### src/rtl/vga_pkg.sv
// Shared VGA timing constants and helpers used by the raster generator and its axis counters.
package vga_pkg;

    localparam int unsigned VGA640_H_ACTIVE = 640;
    localparam int unsigned VGA640_H_FP     = 16;
    localparam int unsigned VGA640_H_SYNC   = 96;
    localparam int unsigned VGA640_H_BP     = 48;
    localparam int unsigned VGA640_V_ACTIVE = 480;
    localparam int unsigned VGA640_V_FP     = 10;
    localparam int unsigned VGA640_V_SYNC   = 2;
    localparam int unsigned VGA640_V_BP     = 33;
    localparam bit          VGA640_HS_POL   = 1'b0;
    localparam bit          VGA640_VS_POL   = 1'b0;

    // 800x600@60 uses positive sync on both axes.
    localparam int unsigned VGA800_H_ACTIVE = 800;
    localparam int unsigned VGA800_H_FP     = 40;
    localparam int unsigned VGA800_H_SYNC   = 128;
    localparam int unsigned VGA800_H_BP     = 88;
    localparam int unsigned VGA800_V_ACTIVE = 600;
    localparam int unsigned VGA800_V_FP     = 1;
    localparam int unsigned VGA800_V_SYNC   = 4;
    localparam int unsigned VGA800_V_BP     = 23;
    localparam bit          VGA800_HS_POL   = 1'b1;
    localparam bit          VGA800_VS_POL   = 1'b1;

    function automatic int unsigned vga_total(input int unsigned active,
                                              input int unsigned fp,
                                              input int unsigned sync,
                                              input int unsigned bp);
        return active + fp + sync + bp;
    endfunction

endpackage

### src/rtl/vga_axis_cnt.sv
// One raster axis: a position counter with combinational active/sync/wrap decode of the
// position it is about to emit.
module vga_axis_cnt
    import vga_pkg::*;
#(
    parameter int unsigned ACTIVE = 640,
    parameter int unsigned FP     = 16,
    parameter int unsigned SYNC   = 96,
    parameter int unsigned BP     = 48,
    parameter bit          POL    = 1'b0,
    parameter int unsigned CNT_W  = 10
) (
    input  logic             clk,
    input  logic             rst_n,
    input  logic             adv,
    output logic [CNT_W-1:0] cnt,
    output logic             active,
    output logic             sync,
    output logic             wrap
);

    localparam int unsigned      TOTAL      = vga_total(ACTIVE, FP, SYNC, BP);
    localparam logic [CNT_W-1:0] LAST       = CNT_W'(TOTAL - 1);
    localparam logic [CNT_W-1:0] ACTIVE_END = CNT_W'(ACTIVE);
    localparam logic [CNT_W-1:0] SYNC_START = CNT_W'(ACTIVE + FP);
    localparam logic [CNT_W-1:0] SYNC_END   = CNT_W'(ACTIVE + FP + SYNC);

    if (ACTIVE == 0 || FP == 0 || SYNC == 0 || BP == 0) begin : g_bad_phase
        $error("vga_axis_cnt: every timing phase must be at least one unit wide");
    end
    if (64'(TOTAL) > (64'd1 << CNT_W)) begin : g_bad_width
        $error("vga_axis_cnt: CNT_W too narrow for the axis total");
    end

    logic [CNT_W-1:0] r_cnt;
    logic             w_last;

    assign w_last = (r_cnt == LAST);

    always_ff @(posedge clk or negedge rst_n) begin
        if (!rst_n) begin
            r_cnt <= '0;
        end else if (adv) begin
            r_cnt <= w_last ? '0 : r_cnt + 1'b1;
        end
    end

    // Phase order along the axis is active, front porch, sync, back porch.
    assign cnt    = r_cnt;
    assign active = (r_cnt < ACTIVE_END);
    assign sync   = ((r_cnt >= SYNC_START) && (r_cnt < SYNC_END)) ? POL : ~POL;
    assign wrap   = w_last;

endmodule

### src/rtl/vga_timing_gen.sv
// Parametrised VGA raster timing generator: registered sync/draw/position outputs,
// start-of-line/frame strobes and a completed-frame counter, paced by a pixel enable.
module vga_timing_gen
    import vga_pkg::*;
#(
    parameter int unsigned H_ACTIVE = VGA640_H_ACTIVE,
    parameter int unsigned H_FP     = VGA640_H_FP,
    parameter int unsigned H_SYNC   = VGA640_H_SYNC,
    parameter int unsigned H_BP     = VGA640_H_BP,
    parameter int unsigned V_ACTIVE = VGA640_V_ACTIVE,
    parameter int unsigned V_FP     = VGA640_V_FP,
    parameter int unsigned V_SYNC   = VGA640_V_SYNC,
    parameter int unsigned V_BP     = VGA640_V_BP,
    parameter bit          HS_POL   = VGA640_HS_POL,
    parameter bit          VS_POL   = VGA640_VS_POL,
    parameter int unsigned CNT_W    = 10,
    parameter int unsigned FRAME_W  = 8
) (
    input  logic               clk,
    input  logic               rst_n,
    input  logic               ce,
    output logic               draw,
    output logic               hs,
    output logic               vs,
    output logic [CNT_W-1:0]   x,
    output logic [CNT_W-1:0]   y,
    output logic               sol,
    output logic               sof,
    output logic [FRAME_W-1:0] frame_cnt
);

    if (FRAME_W == 0) begin : g_bad_frame_w
        $error("vga_timing_gen: FRAME_W must be at least 1");
    end

    logic [CNT_W-1:0]   w_hc;
    logic [CNT_W-1:0]   w_vc;
    logic               w_h_active;
    logic               w_v_active;
    logic               w_h_sync;
    logic               w_v_sync;
    logic               w_h_wrap;
    logic               w_v_wrap;
    logic               w_v_adv;

    logic [FRAME_W-1:0] r_frame;
    logic [CNT_W-1:0]   r_x;
    logic [CNT_W-1:0]   r_y;
    logic               r_draw;
    logic               r_hs;
    logic               r_vs;
    logic               r_sol;
    logic               r_sof;
    logic [FRAME_W-1:0] r_frame_cnt;

    assign w_v_adv = ce & w_h_wrap;

    vga_axis_cnt #(
        .ACTIVE (H_ACTIVE),
        .FP     (H_FP),
        .SYNC   (H_SYNC),
        .BP     (H_BP),
        .POL    (HS_POL),
        .CNT_W  (CNT_W)
    ) u_h_axis (
        .clk    (clk),
        .rst_n  (rst_n),
        .adv    (ce),
        .cnt    (w_hc),
        .active (w_h_active),
        .sync   (w_h_sync),
        .wrap   (w_h_wrap)
    );

    vga_axis_cnt #(
        .ACTIVE (V_ACTIVE),
        .FP     (V_FP),
        .SYNC   (V_SYNC),
        .BP     (V_BP),
        .POL    (VS_POL),
        .CNT_W  (CNT_W)
    ) u_v_axis (
        .clk    (clk),
        .rst_n  (rst_n),
        .adv    (w_v_adv),
        .cnt    (w_vc),
        .active (w_v_active),
        .sync   (w_v_sync),
        .wrap   (w_v_wrap)
    );

    // Bumps alongside the raster wrap so the registered copy below lands together with sof.
    always_ff @(posedge clk or negedge rst_n) begin
        if (!rst_n) begin
            r_frame <= '0;
        end else if (ce && w_h_wrap && w_v_wrap) begin
            r_frame <= r_frame + 1'b1;
        end
    end

    // All outputs sample the same pre-increment position; strobes drop on any non-ce edge.
    always_ff @(posedge clk or negedge rst_n) begin
        if (!rst_n) begin
            r_x         <= '0;
            r_y         <= '0;
            r_draw      <= 1'b0;
            r_hs        <= ~HS_POL;
            r_vs        <= ~VS_POL;
            r_sol       <= 1'b0;
            r_sof       <= 1'b0;
            r_frame_cnt <= '0;
        end else if (ce) begin
            r_x         <= w_hc;
            r_y         <= w_vc;
            r_draw      <= w_h_active & w_v_active;
            r_hs        <= w_h_sync;
            r_vs        <= w_v_sync;
            r_sol       <= (w_hc == '0);
            r_sof       <= (w_hc == '0) && (w_vc == '0);
            r_frame_cnt <= r_frame;
        end else begin
            r_sol       <= 1'b0;
            r_sof       <= 1'b0;
        end
    end

    assign x         = r_x;
    assign y         = r_y;
    assign draw      = r_draw;
    assign hs        = r_hs;
    assign vs        = r_vs;
    assign sol       = r_sol;
    assign sof       = r_sof;
    assign frame_cnt = r_frame_cnt;

endmodule

### config.mk
export PLATFORM = ihp-sg13g2
export DESIGN_NAME = vga_timing_gen
export DESIGN_NICKNAME = d
export VERILOG_FILES = /design/src/rtl/vga_pkg.sv /design/src/rtl/vga_axis_cnt.sv /design/src/rtl/vga_timing_gen.sv
export SDC_FILE = /design/constraint.sdc
export NUM_CORES = 1
export LEC_CHECK = 0
export ABC_AREA = 1
export BUFFER_PORTS_ARGS = -buffer_cell sg13g2_buf_1
export CORE_ASPECT_RATIO = 1.1
export CORE_MARGIN = 20
export CORE_UTILIZATION = 51
export CTS_CLUSTER_SIZE = 6
export DETAILED_ROUTE_END_ITERATION = 12
export PLACE_DENSITY = 0.81
export SKIP_LAST_GASP = 1
export SLEW_MARGIN = 20
export SYNTH_ARGS = -nofsm -noshare
export SYNTH_HDL_FRONTEND = slang
export SYNTH_SLANG_ARGS = --single-unit
### constraint.sdc
create_clock -name clk -period 1.27 [get_ports clk]
set_clock_uncertainty 0.2 [all_clocks]
set_input_delay 0.254 -clock clk [delete_from_list [all_inputs] [get_ports clk]]
set_output_delay 0.254 -clock clk [all_outputs]
set_load 0.02 [all_outputs]
==> impl_metrics.json, run 1 <==
{
  "outcome": "complete, but fails checks",
  "failed_checks": "fanout limit, setup timing",
  "die-area_sq_um": 19200,
  "slew_viol_final": 0,
  "worst_setup_path_end_kind": "flop",
  "vias": 2321,
  "crit_end": "r_frame[1]$_DFFE_PN0P_",
  "synth_cell_type_count": 22,
  "final_layout_size_suffix_gt1_share_pct": 15.8,
  "drv_fanout": 1,
  "hold_violations": 0,
  "nets": 407,
  "holdBufCountCts": 0,
  "dpl.hpwl_um": 6760,
  "clk_pin_slew_worst_paths_ns": 0.03,
  "synth-main-ff-cell": "dfrbpq_1",
  "cts_made_buffers": 17,
  "yosysMostFrequentCell": "dfrbpq_1",
  "hold-path-cell-count": 4,
  "dr_wl_metal4_um": 414,
  "rr_endpoint": "r_frame[1]$_DFFE_PN0P_",
  "grt_use_total_pct": 6.70,
  "wl_per_cell_um": 23.0,
  "diodes": 0,
  "rr_worst_depth": 7,
  "dp_cells": 377,
  "period_needed_ns": 1.32,
  "die_h_um": 143,
  "core_area_sq_um": 9200,
  "antenna_left": 0,
  "crit_type": "flop to flop",
  "grt_max_degree": 17,
  "pwr_density_cell_nw_per_um2": 798,
  "metal3_wirelength_um": 3700,
  "total_power_w": 0.00496,
  "wl_um": 9310,
  "grt_pass1_wl_um": 14100,
  "top_layer": "Metal4",
  "first_pass_iters": 4,
  "drc": 0,
  "yosysWarnings": 1,
  "rows": 26,
  "ir_drop_mv": 5.84,
  "crit_arrival_ns": 1.31,
  "holdWs_ns": 0.0539,
  "p_seq_share_pct": 58.5,
  "post-route-period-util_pct": 104,
  "metal2_length_um": 5200,
  "syn_inst": 296,
  "maxSlewHeadroom_pct": 90.1,
  "synth.avg_cell_area_sq_um": 16.8,
  "synth_area_sq_um": 4960,
  "synth_area_leaders": "dfrbpq_1 (60%), nor2_1 (7.0%), nand2_1 (6.1%)",
  "grt_pass1_vias": 2369,
  "path_max_fanout": 7,
  "port_buffers": 35,
  "fp.dieW_um": 134,
  "clkPwrFrac_pct": 30.0,
  "routed_via_density": 5.73,
  "insertion_delay_ns": 0.33,
  "synth-seq-cells": 61,
  "tap_cells": 0,
  "p_switching_w": 0.000994,
  "antenna_found_initial": 0,
  "worstHoldPathType": "primary input to flop",
  "crit_required_ns": 1.27,
  "utilization_pct": 67.5,
  "switching_share_pct": 20.0,
  "clock_path_buffers": 2,
  "intPower_w": 0.00396,
  "rsz0062_at_grt": "yes",
  "yosysTopAreaCell": "dfrbpq_1",
  "yosysTopAreaCellShare_pct": 60.2,
  "r2r_setup_slack_ns": -0.05,
  "place_ws_ns": -0.0300,
  "syn2layout_area_growth_pct": 25.2,
  "setup_ws_ns": -0.0455,
  "start_util_pct": 53.9,
  "comb_power_share_pct": 11.5,
  "max_freq_mhz": 760,
  "drv_cap": 0,
  "worstSetupStartpoint": "u_h_axis.cnt[0]$_DFFE_PN0P_",
  "grt.overflow.total": 0,
  "finalNonFillerCells": 405,
  "ys_seq_area_share_pct": 60.2,
  "root_buffer": "buf_4",
  "drtIter0Drc": 118,
  "critPathLaunchType": "flop",
  "tightest_slew_ns": 0.248,
  "cts_htree_levels": 4,
  "leakage_nw": 229,
  "synthTopCellsByCount": "dfrbpq_1 (61), nor2_1 (48), nand2_1 (42)",
  "syn_nets": 299,
  "globalplace.congestion": 0.482,
  "cts_sinks": 61,
  "r2r_start": "u_h_axis.cnt[0]$_DFFE_PN0P_",
  "cts_tree": "built",
  "setup_viol": 9,
  "io-pin-count": 36
}
[layer usage]
metal,track usage [%],vias up
Metal4,0,0
Metal2,17.6,1045
Metal3,10.2,53
Metal5,0,-
Metal1,-,1223
[power groups by stage]
stage	Clock (W)	Combinational, W	Sequential, W
global placement	0	0.000519	0.00291
floorplan	0	0.000245	0.00296
detailed placement	0	0.000538	0.00292
finish	0.00149	0.000571	0.00290
global route	0.00159	0.000631	0.00292
CTS	0.00150	0.000544	0.00289
[sequential cells by signal, summed over array words and instances, names as in the netlist]
name and count:
frame_cnt 8, sof 1, hs 1, r_frame 8
sol 1, u_h_axis.cnt 10, draw 1, x 10
y 10, u_v_axis.cnt 10, vs 1
[kinds of logic (layout without fill, tap and decap cells)]
kind of cell / Yosys count / in the layout / synth area share, %
AND/OR/NAND/NOR: 131 / 131 / 21.2
flip-flops: 61 / 61 / 60.2
AO/OA/AOI/OAI: 45 / 45 / 8.34
buffers and inverters: 44 / 153 / 5.78
XOR/XNOR: 14 / 14 / 4.10
multiplexers: 1 / 1 / 0.366
[worst max-delay path: stages (launching register included)]
cell and delay, ns:
dfrbpq_2 0.20, nand3_1 0.15, nor3_2 0.15, nand2_2 0.12, nor2_2 0.14, buf_8 0.12, nand2_2 0.06, o21ai_1 0.05
[metrics by stage]
step,instance area [sq um],TNS (ns)
CTS,6000,0
global route,6210,-1.17
global placement,5590,0
detailed placement,5590,-0.163
floorplan,4960,0
finish,6210,-0.245
[how the worst min path moves through the flow]
stage          slack [ns]                   start                      to
2_1_floorplan        0.07  r_frame[7]$_DFFE_PN0P_  r_frame[7]$_DFFE_PN0P_
3_3_place_gp         0.08        y[1]$_DFFE_PN0P_        y[1]$_DFFE_PN0P_
3_5_place_dp         0.08        x[8]$_DFFE_PN0P_        x[8]$_DFFE_PN0P_
4_1_cts              0.04                      ce        x[8]$_DFFE_PN0P_
5_1_grt              0.06                      ce        x[8]$_DFFE_PN0P_
6_report             0.05                      ce        x[8]$_DFFE_PN0P_
[cells in the final DEF (no fill, tap or decap), types with 2 or more instances in the layout]
cell type	synthesis	final
xor2_1	3	3
buf_8	2	23
nor4_1	3	3
dfrbpq_1	61	58
a21oi_1	28	28
nor2_1	48	41
nor2_2	2	9
nor2b_2	0	2
nand3_1	15	15
nor2b_1	7	5
nand4_1	3	3
buf_2	0	8
buf_1	6	82
nand2_2	2	14
nor3_1	6	4
inv_1	36	39
xnor2_1	11	11
nand2_1	42	30
nor3_2	1	3
o21ai_1	15	15
dfrbpq_2	0	3
[area by class of cell]
type | instances | area, sq um
clock buffers | 17 | 392
clock inverters | 3 | 16.3
repair buffers | 97 | 833
fillers | 429 | 2990
inverters | 36 | 196
multi-input cells | 191 | 1780
flip-flops and latches | 61 | 2990
[what timing repair did]
item,CTS,global route
gates resized for setup,2,31
pin swaps,1,9
setup buffers,0,8
endpoints found under the setup margin,1,19
Power figures use the tool's default switching activity.
==> run 2: changes to the inputs <==
--- a/config.mk
+++ b/config.mk
@@ -17,4 +17,5 @@
 export SLEW_MARGIN = 20
 export SYNTH_ARGS = -nofsm -noshare
 export SYNTH_HDL_FRONTEND = slang
+export SYNTH_HIERARCHICAL = 1
 export SYNTH_SLANG_ARGS = --single-unit
==> run 2 against run 1 <==
  * The flow still finishes with violations (fanout limit, setup timing)
  * Critical path depth up 6
  * Setup slack worse by 0.011 ns
  * Register-to-register slack about the same
  * Count of clock-buffer cells in the layout up 12
  * First-iteration DRC count up 17%
  * Final cell count down 4.7%
  * Via count down 7.1%
  * Global-route usage up 0.30 points
  * Routed wire length down 2.8%
  * Maximum frequency down 0.85%
  * Die area down 0.34%
  * Critical path type unchanged
==> impl_metrics.json, run 2 <==
{
  "outcome": "complete, but fails checks",
  "failed_checks": "fanout limit, setup timing",
  "crit_required_ns": 1.29,
  "tns_ns": -0.283,
  "synth-seq-cells": 61,
  "port_buffers": 35,
  "yosysTopAreaCell": "dfrbpq_1",
  "wl_um": 9050,
  "max_freq_mhz": 754,
  "syn_inst": 253,
  "grt.overflow.total": 0,
  "dpl.hpwl_um": 6770,
  "crit_arrival_ns": 1.34,
  "metal2_length_um": 5160,
  "utilization_pct": 69.3,
  "p_seq_share_pct": 56.0,
  "yosysTopAreaCellShare_pct": 60.5,
  "final_layout_size_suffix_gt1_share_pct": 22.8,
  "path_max_fanout": 3,
  "drtIter0Drc": 138,
  "syn2layout_area_growth_pct": 29.2,
  "total_power_w": 0.00524,
  "leakage_nw": 222,
  "antenna_found_initial": 0,
  "rows": 26,
  "diodes": 0,
  "layout_commonest_cell": "buf_1",
  "drv_fanout": 1,
  "cts_htree_levels": 4,
  "yosysWarnings": 5,
  "wl_per_cell_um": 23.5,
  "root_buffer": "buf_4",
  "setup_viol": 11,
  "antenna_left": 0,
  "syn_nets": 256,
  "vias": 2156,
  "yosysMostFrequentCell": "dfrbpq_1",
  "p_switching_w": 0.00104,
  "dr_wl_metal4_um": 418,
  "die-area_sq_um": 19200,
  "die_h_um": 143,
  "clkPwrFrac_pct": 30.9,
  "critPathLaunchType": "flop",
  "final_cell_mix": "buf_1 (96), dfrbpq_1 (53)",
  "globalplace.congestion": 0.474,
  "maxSlewHeadroom_pct": 89.2,
  "worstHoldPathType": "primary input to async pin",
  "switching_share_pct": 19.8,
  "core_area_sq_um": 9200,
  "drv_cap": 0,
  "io-pin-count": 36,
  "holdWs_ns": 0.0341,
  "pwr_density_cell_nw_per_um2": 822,
  "synth.avg_cell_area_sq_um": 19.5,
  "routed_via_density": 5.59,
  "start_util_pct": 53.7,
  "metal3_wirelength_um": 3480,
  "synthTopCellsByCount": "dfrbpq_1 (61), nor2_1 (25), nand2_1 (23)",
  "period_needed_ns": 1.33,
  "intPower_w": 0.00420,
  "setup_ws_ns": -0.0568,
  "synth_area_leaders": "dfrbpq_1 (61%), mux2_1 (7.7%), xnor2_1 (3.8%)",
  "slew_viol_final": 0,
  "tightest_slew_ns": 0.272,
  "tap_cells": 0,
  "n_fill_cell": 414,
  "insertion_delay_ns": 0.34,
  "first_pass_iters": 4,
  "synth-main-ff-cell": "dfrbpq_1",
  "synth_cell_type_count": 27,
  "nets": 376,
  "post-route-period-util_pct": 104,
  "hold_violations": 0,
  "cts_made_buffers": 17,
  "cts_sinks": 61,
  "fp.dieW_um": 134,
  "drc": 0,
  "grt_max_degree": 17,
  "grt_pass1_wl_um": 14300,
  "clock_path_buffers": 2,
  "rsz0062_at_grt": "yes",
  "synth_area_sq_um": 4940,
  "ys_seq_area_share_pct": 60.5,
  "ir_drop_mv": 24.8,
  "comb_power_share_pct": 13.1,
  "crit_type": "flop to flop",
  "worst_setup_path_end_kind": "flop",
  "grt_pass1_vias": 2236,
  "grt_use_total_pct": 7.00,
  "cts_tree": "built",
  "clk_pin_slew_worst_paths_ns": 0.03
}
## run 2: logic make-up after synthesis
kind of cell,count (synthesis),share of synthesized area [%]
AOI/OAI and AO/OA,23,4.23
xor gates and xnor gates,15,4.41
buffers and inverters,31,4.48
DFF,61,60.5
muxes,21,7.72
and+or+nand+nor,102,18.6
## run 2: final cells by class
cell class	instances	area (sq um)	area share, %
clock inverter	3	16.3	0.256
inverter	26	174	2.73
multi-input combinational	161	1810	28.3
sequential	61	3000	47.1
timing repair buffer	106	900	14.1
clock buffer	29	479	7.51
## run 2: power groups by stage
| stage | Clock (W) | Sequential [W] | Combinational [W] |
|---|---|---|---|
| floorplan | 0 | 0.00305 | 0.000263 |
| global placement | 0 | 0.00295 | 0.000621 |
| detailed placement | 0 | 0.00296 | 0.000648 |
| CTS | 0.00166 | 0.00294 | 0.000670 |
| global route | 0.00174 | 0.00295 | 0.000742 |
| finish | 0.00162 | 0.00293 | 0.000685 |
## run 2: path summary, 6_finish.rpt
kind	startpoint	end	slack, ns	cells past startpoint
setup / recovery	u_h_axis/cnt[1]$_DFFE_PN0P_	u_v_axis/cnt[9]$_DFFE_PN0P_	-0.06	13
hold / removal	rst_n	y[0]$_DFFE_PN0P_	0.03	1
setup reg to reg	u_h_axis/cnt[1]$_DFFE_PN0P_	u_v_axis/cnt[9]$_DFFE_PN0P_	-0.06	13
hold reg to reg	draw$_DFFE_PN0P_	draw$_DFFE_PN0P_	0.10	2
max in group asynchronous	rst_n	x[0]$_DFFE_PN0P_	0.54	3
min in group clk	ce	x[4]$_DFFE_PN0P_	0.04	4
## run 2: repair_timing
| action | 4_1_cts | 5_1_grt |
|---|---|---|
| hold buffers | 1 | 0 |
| pin swaps | 6 | 4 |
| resized for setup | 5 | 15 |
| setup buffers | 11 | 5 |
| hold endpoints to repair | 1 | 0 |
| setup endpoints to repair | 8 | 21 |
## run 2: critical path, stage by stage (launching register included)
cell and delay [ns]:
dfrbpq_2 0.19, nand2_2 0.07, nor3_2 0.11, nand2_2 0.08
inv_2 0.04, nand2_2 0.07, inv_4 0.04, inv_4 0.03
nor3_2 0.10, buf_2 0.10, nand2_2 0.06, nand2_2 0.04
nand2_2 0.05, nor2b_2 0.04
## run 2: per-stage QoR
step                setup WS (ns)  cells  instance area (sq um)
finish                    -0.0568    386                   6380
global route               -0.127    386                   6380
CTS                       -0.0316    385                   6320
detailed placement        -0.0488    341                   5710
global placement         -0.00547    341                   5710
floorplan                 -0.0395    253                   4980
## run 2: per-layer routing
layer | share of wire [%] | up-vias | GRT usage, %
Metal5 | 0 | - | 0
Metal4 | 4.6 | 0 | 0.228
Metal3 | 38 | 79 | 9.74
Metal2 | 57 | 936 | 19.4
Metal1 | - | 1141 | -
==> run 3: changes to the inputs <==
--- a/config.mk
+++ b/config.mk
@@ -9,10 +9,10 @@
 export BUFFER_PORTS_ARGS = -buffer_cell sg13g2_buf_1
 export CORE_ASPECT_RATIO = 1.1
 export CORE_MARGIN = 20
-export CORE_UTILIZATION = 51
+export CORE_UTILIZATION = 57
 export CTS_CLUSTER_SIZE = 6
 export DETAILED_ROUTE_END_ITERATION = 12
-export PLACE_DENSITY = 0.81
+export PLACE_DENSITY = 0.85
 export SKIP_LAST_GASP = 1
 export SLEW_MARGIN = 20
 export SYNTH_ARGS = -nofsm -noshare
==> constraint.sdc (replaced) <==
create_clock -name clk -period 1.4 [get_ports clk]
set_clock_uncertainty 0.2 [all_clocks]
set_input_delay 0.28 -clock clk [delete_from_list [all_inputs] [get_ports clk]]
set_output_delay 0.28 -clock clk [all_outputs]
set_load 0.02 [all_outputs]
==> run 3 against run 2 <==
  * Utilization grew 4.8 points
  * Sequential cell count is the same
  * Sequential share of layout area grew 1.3 points
  * Total power shrank 10%
  * Critical path depth shrank 1
  * Final cell count shrank 3.9%
  * Final area shrank 3.0%
  * Sequential power shrank 9.6%
  * Setup slack gained 0.079 ns
  * Count of clock-buffer cells in the layout is the same
  * Die area shrank 7.5%
  * The flow finishes with violations (fanout limit)
  * Global-route usage shrank 0.16 points
  * Largest power group unchanged
==> impl_metrics.json, run 3 (synthesis gave the netlist of run 2 again) <==
{
  "setup_viol": 0,
  "leakage_nw": 184,
  "crit_arrival_ns": 1.38,
  "die-area_sq_um": 17700,
  "p_seq_share_pct": 56.3,
  "root_buffer": "buf_4",
  "dp_cells": 332,
  "layout_commonest_cell": "buf_1",
  "post-route-period-util_pct": 98.4,
  "n_fill_cell": 326,
  "max_freq_mhz": 726,
  "drtIter0Drc": 104,
  "die_h_um": 138,
  "finalNonFillerCells": 371,
  "maxSlewHeadroom_pct": 91.1,
  "metal3_usage_pct": 10.0,
  "period_needed_ns": 1.38,
  "first_pass_iters": 5,
  "grt_pass1_wl_um": 13200,
  "intPower_w": 0.00378,
  "dpl.hpwl_um": 6130,
  "holdWs_ns": 0.0825,
  "start_util_pct": 59.2,
  "regArea_sq_um": 2990,
  "clkPwrFrac_pct": 31.4,
  "hold_violations": 0,
  "drv_cap": 0,
  "core_area_sq_um": 8350,
  "multiInputGateArea_sq_um": 1760,
  "wl_um": 8250,
  "p_switching_w": 0.000928,
  "worst_setup_path_end_kind": "flop",
  "switching_share_pct": 19.7,
  "grt_pass1_vias": 2131,
  "total_power_w": 0.00470,
  "final_layout_size_suffix_gt1_share_pct": 15.9,
  "slew_viol_final": 0,
  "cts_htree_levels": 4,
  "wl_per_cell_um": 22.2,
  "diodes": 0,
  "syn2layout_area_growth_pct": 25.2,
  "fp.dieW_um": 129,
  "path_max_fanout": 5,
  "grt_busiest_layer": "Metal2",
  "worstHoldPathType": "primary input to async pin",
  "tightest_slew_ns": 0.223,
  "antenna_left": 0,
  "grt_max_degree": 17,
  "clk_pin_slew_worst_paths_ns": 0.03,
  "cts_made_buffers": 17,
  "clock_path_buffers": 2,
  "insertion_delay_ns": 0.33,
  "antenna_found_initial": 0,
  "vias": 2056,
  "io-pin-count": 36,
  "outcome": "complete, but fails checks",
  "crit_required_ns": 1.40,
  "metal4_usage_pct": 0,
  "rows": 25,
  "comb_power_share_pct": 12.3,
  "grt_use_total_pct": 6.84,
  "critPathLaunchType": "flop",
  "tap_cells": 0,
  "crit_type": "flop to flop",
  "cts_sinks": 61,
  "nets": 361,
  "pwr_density_cell_nw_per_um2": 761,
  "routed_via_density": 5.54,
  "grt.overflow.total": 0,
  "port_buffers": 35,
  "ir_drop_mv": 6.15,
  "cts_tree": "built",
  "globalplace.congestion": 0.471,
  "drc": 0,
  "metal2_usage_pct": 18.1,
  "rsz0062_at_grt": "yes",
  "final_cell_mix": "buf_1 (94), dfrbpq_1 (58), nor2_1 (25)",
  "drv_fanout": 1,
  "failed_checks": "fanout limit"
}
run 3: cell types whose count changed in the layout (fill, tap and decap cells not counted), moves of 4 or more:
cell      delta
buf_2       -12
dfrbpq_1     +5
dfrbpq_2     -5
nand2_1      +4
nand2_2      -4
nor2_1       +4
nor2_2       -4
run 3: final cells by class:
cell class	instances	share of cell area, %
sequential	61	48.4
multi-input combinational	161	28.5
timing repair buffer	91	12.3
clock buffer	29	7.75
inverter	26	2.76
clock inverter	3	0.264
run 3: path summary, 6_finish.rpt:
kind	from	endpoint	slack [ns]	cells past startpoint
worst max-delay path	u_h_axis/cnt[6]$_DFFE_PN0P_	u_v_axis/cnt[5]$_DFFE_PN0P_	0.02	12
worst min-delay path	rst_n	r_frame[6]$_DFFE_PN0P_	0.08	1
worst max register to register	u_h_axis/cnt[6]$_DFFE_PN0P_	u_v_axis/cnt[5]$_DFFE_PN0P_	0.02	12
worst min register to register	r_frame[7]$_DFFE_PN0P_	r_frame[7]$_DFFE_PN0P_	0.09	1
max in group asynchronous	rst_n	frame_cnt[2]$_DFFE_PN0P_	0.63	2
min in group clk	r_frame[7]$_DFFE_PN0P_	r_frame[7]$_DFFE_PN0P_	0.09	1
run 3: through the flow:
step	TNS, ns	utilization, %	worst slack, ns	cell area (sq um)
finish	0	74.1	0.0226	6180
global route	-0.127	74.1	-0.0346	6180
detailed placement	-0.0580	66.9	-0.0457	5580
floorplan	0	-	0.0150	4940
CTS	0	73.3	0.00182	6120
global placement	0	66.9	0.0379	5580
run 3: critical path, cell delays in order (launching register included):
cell and delay (ns):
dfrbpq_2 0.19, inv_4 0.04, nand2_2 0.05, nor3_2 0.11
nand2_2 0.08, inv_2 0.04, nand2_2 0.07, inv_2 0.05
inv_4 0.03, nor3_2 0.15, buf_1 0.12, a21oi_1 0.06
nor2b_1 0.06
run 3: metal layers:
layer   part of all wire [%]  routed length (um)  vias up
Metal5                     0                   0        -
Metal4                   2.7                 224        0
Metal3                    41                3350       42
Metal2                    57                4680      905
Metal1                     -                   -     1109
run 3: repair_timing:
| item | 4_1_cts | 5_1_grt |
|---|---|---|
| setup endpoints to repair | 2 | 12 |
| setup buffers | 2 | 4 |
| endpoints found under the hold margin | 1 | 0 |
| hold buffers | 1 | 0 |
| pin swaps | 2 | 5 |
| gates resized for setup | 1 | 10 |
run 3: power groups by stage:
| stage | Clock [W] | Sequential, W | Combinational (W) |
|---|---|---|---|
| final | 0.00148 | 0.00265 | 0.000578 |
| after global routing | 0.00158 | 0.00266 | 0.000623 |
| after CTS | 0.00150 | 0.00265 | 0.000563 |
| after detailed placement | 0 | 0.00267 | 0.000549 |
| after global placement | 0 | 0.00266 | 0.000532 |
| after floorplan | 0 | 0.00275 | 0.000227 |
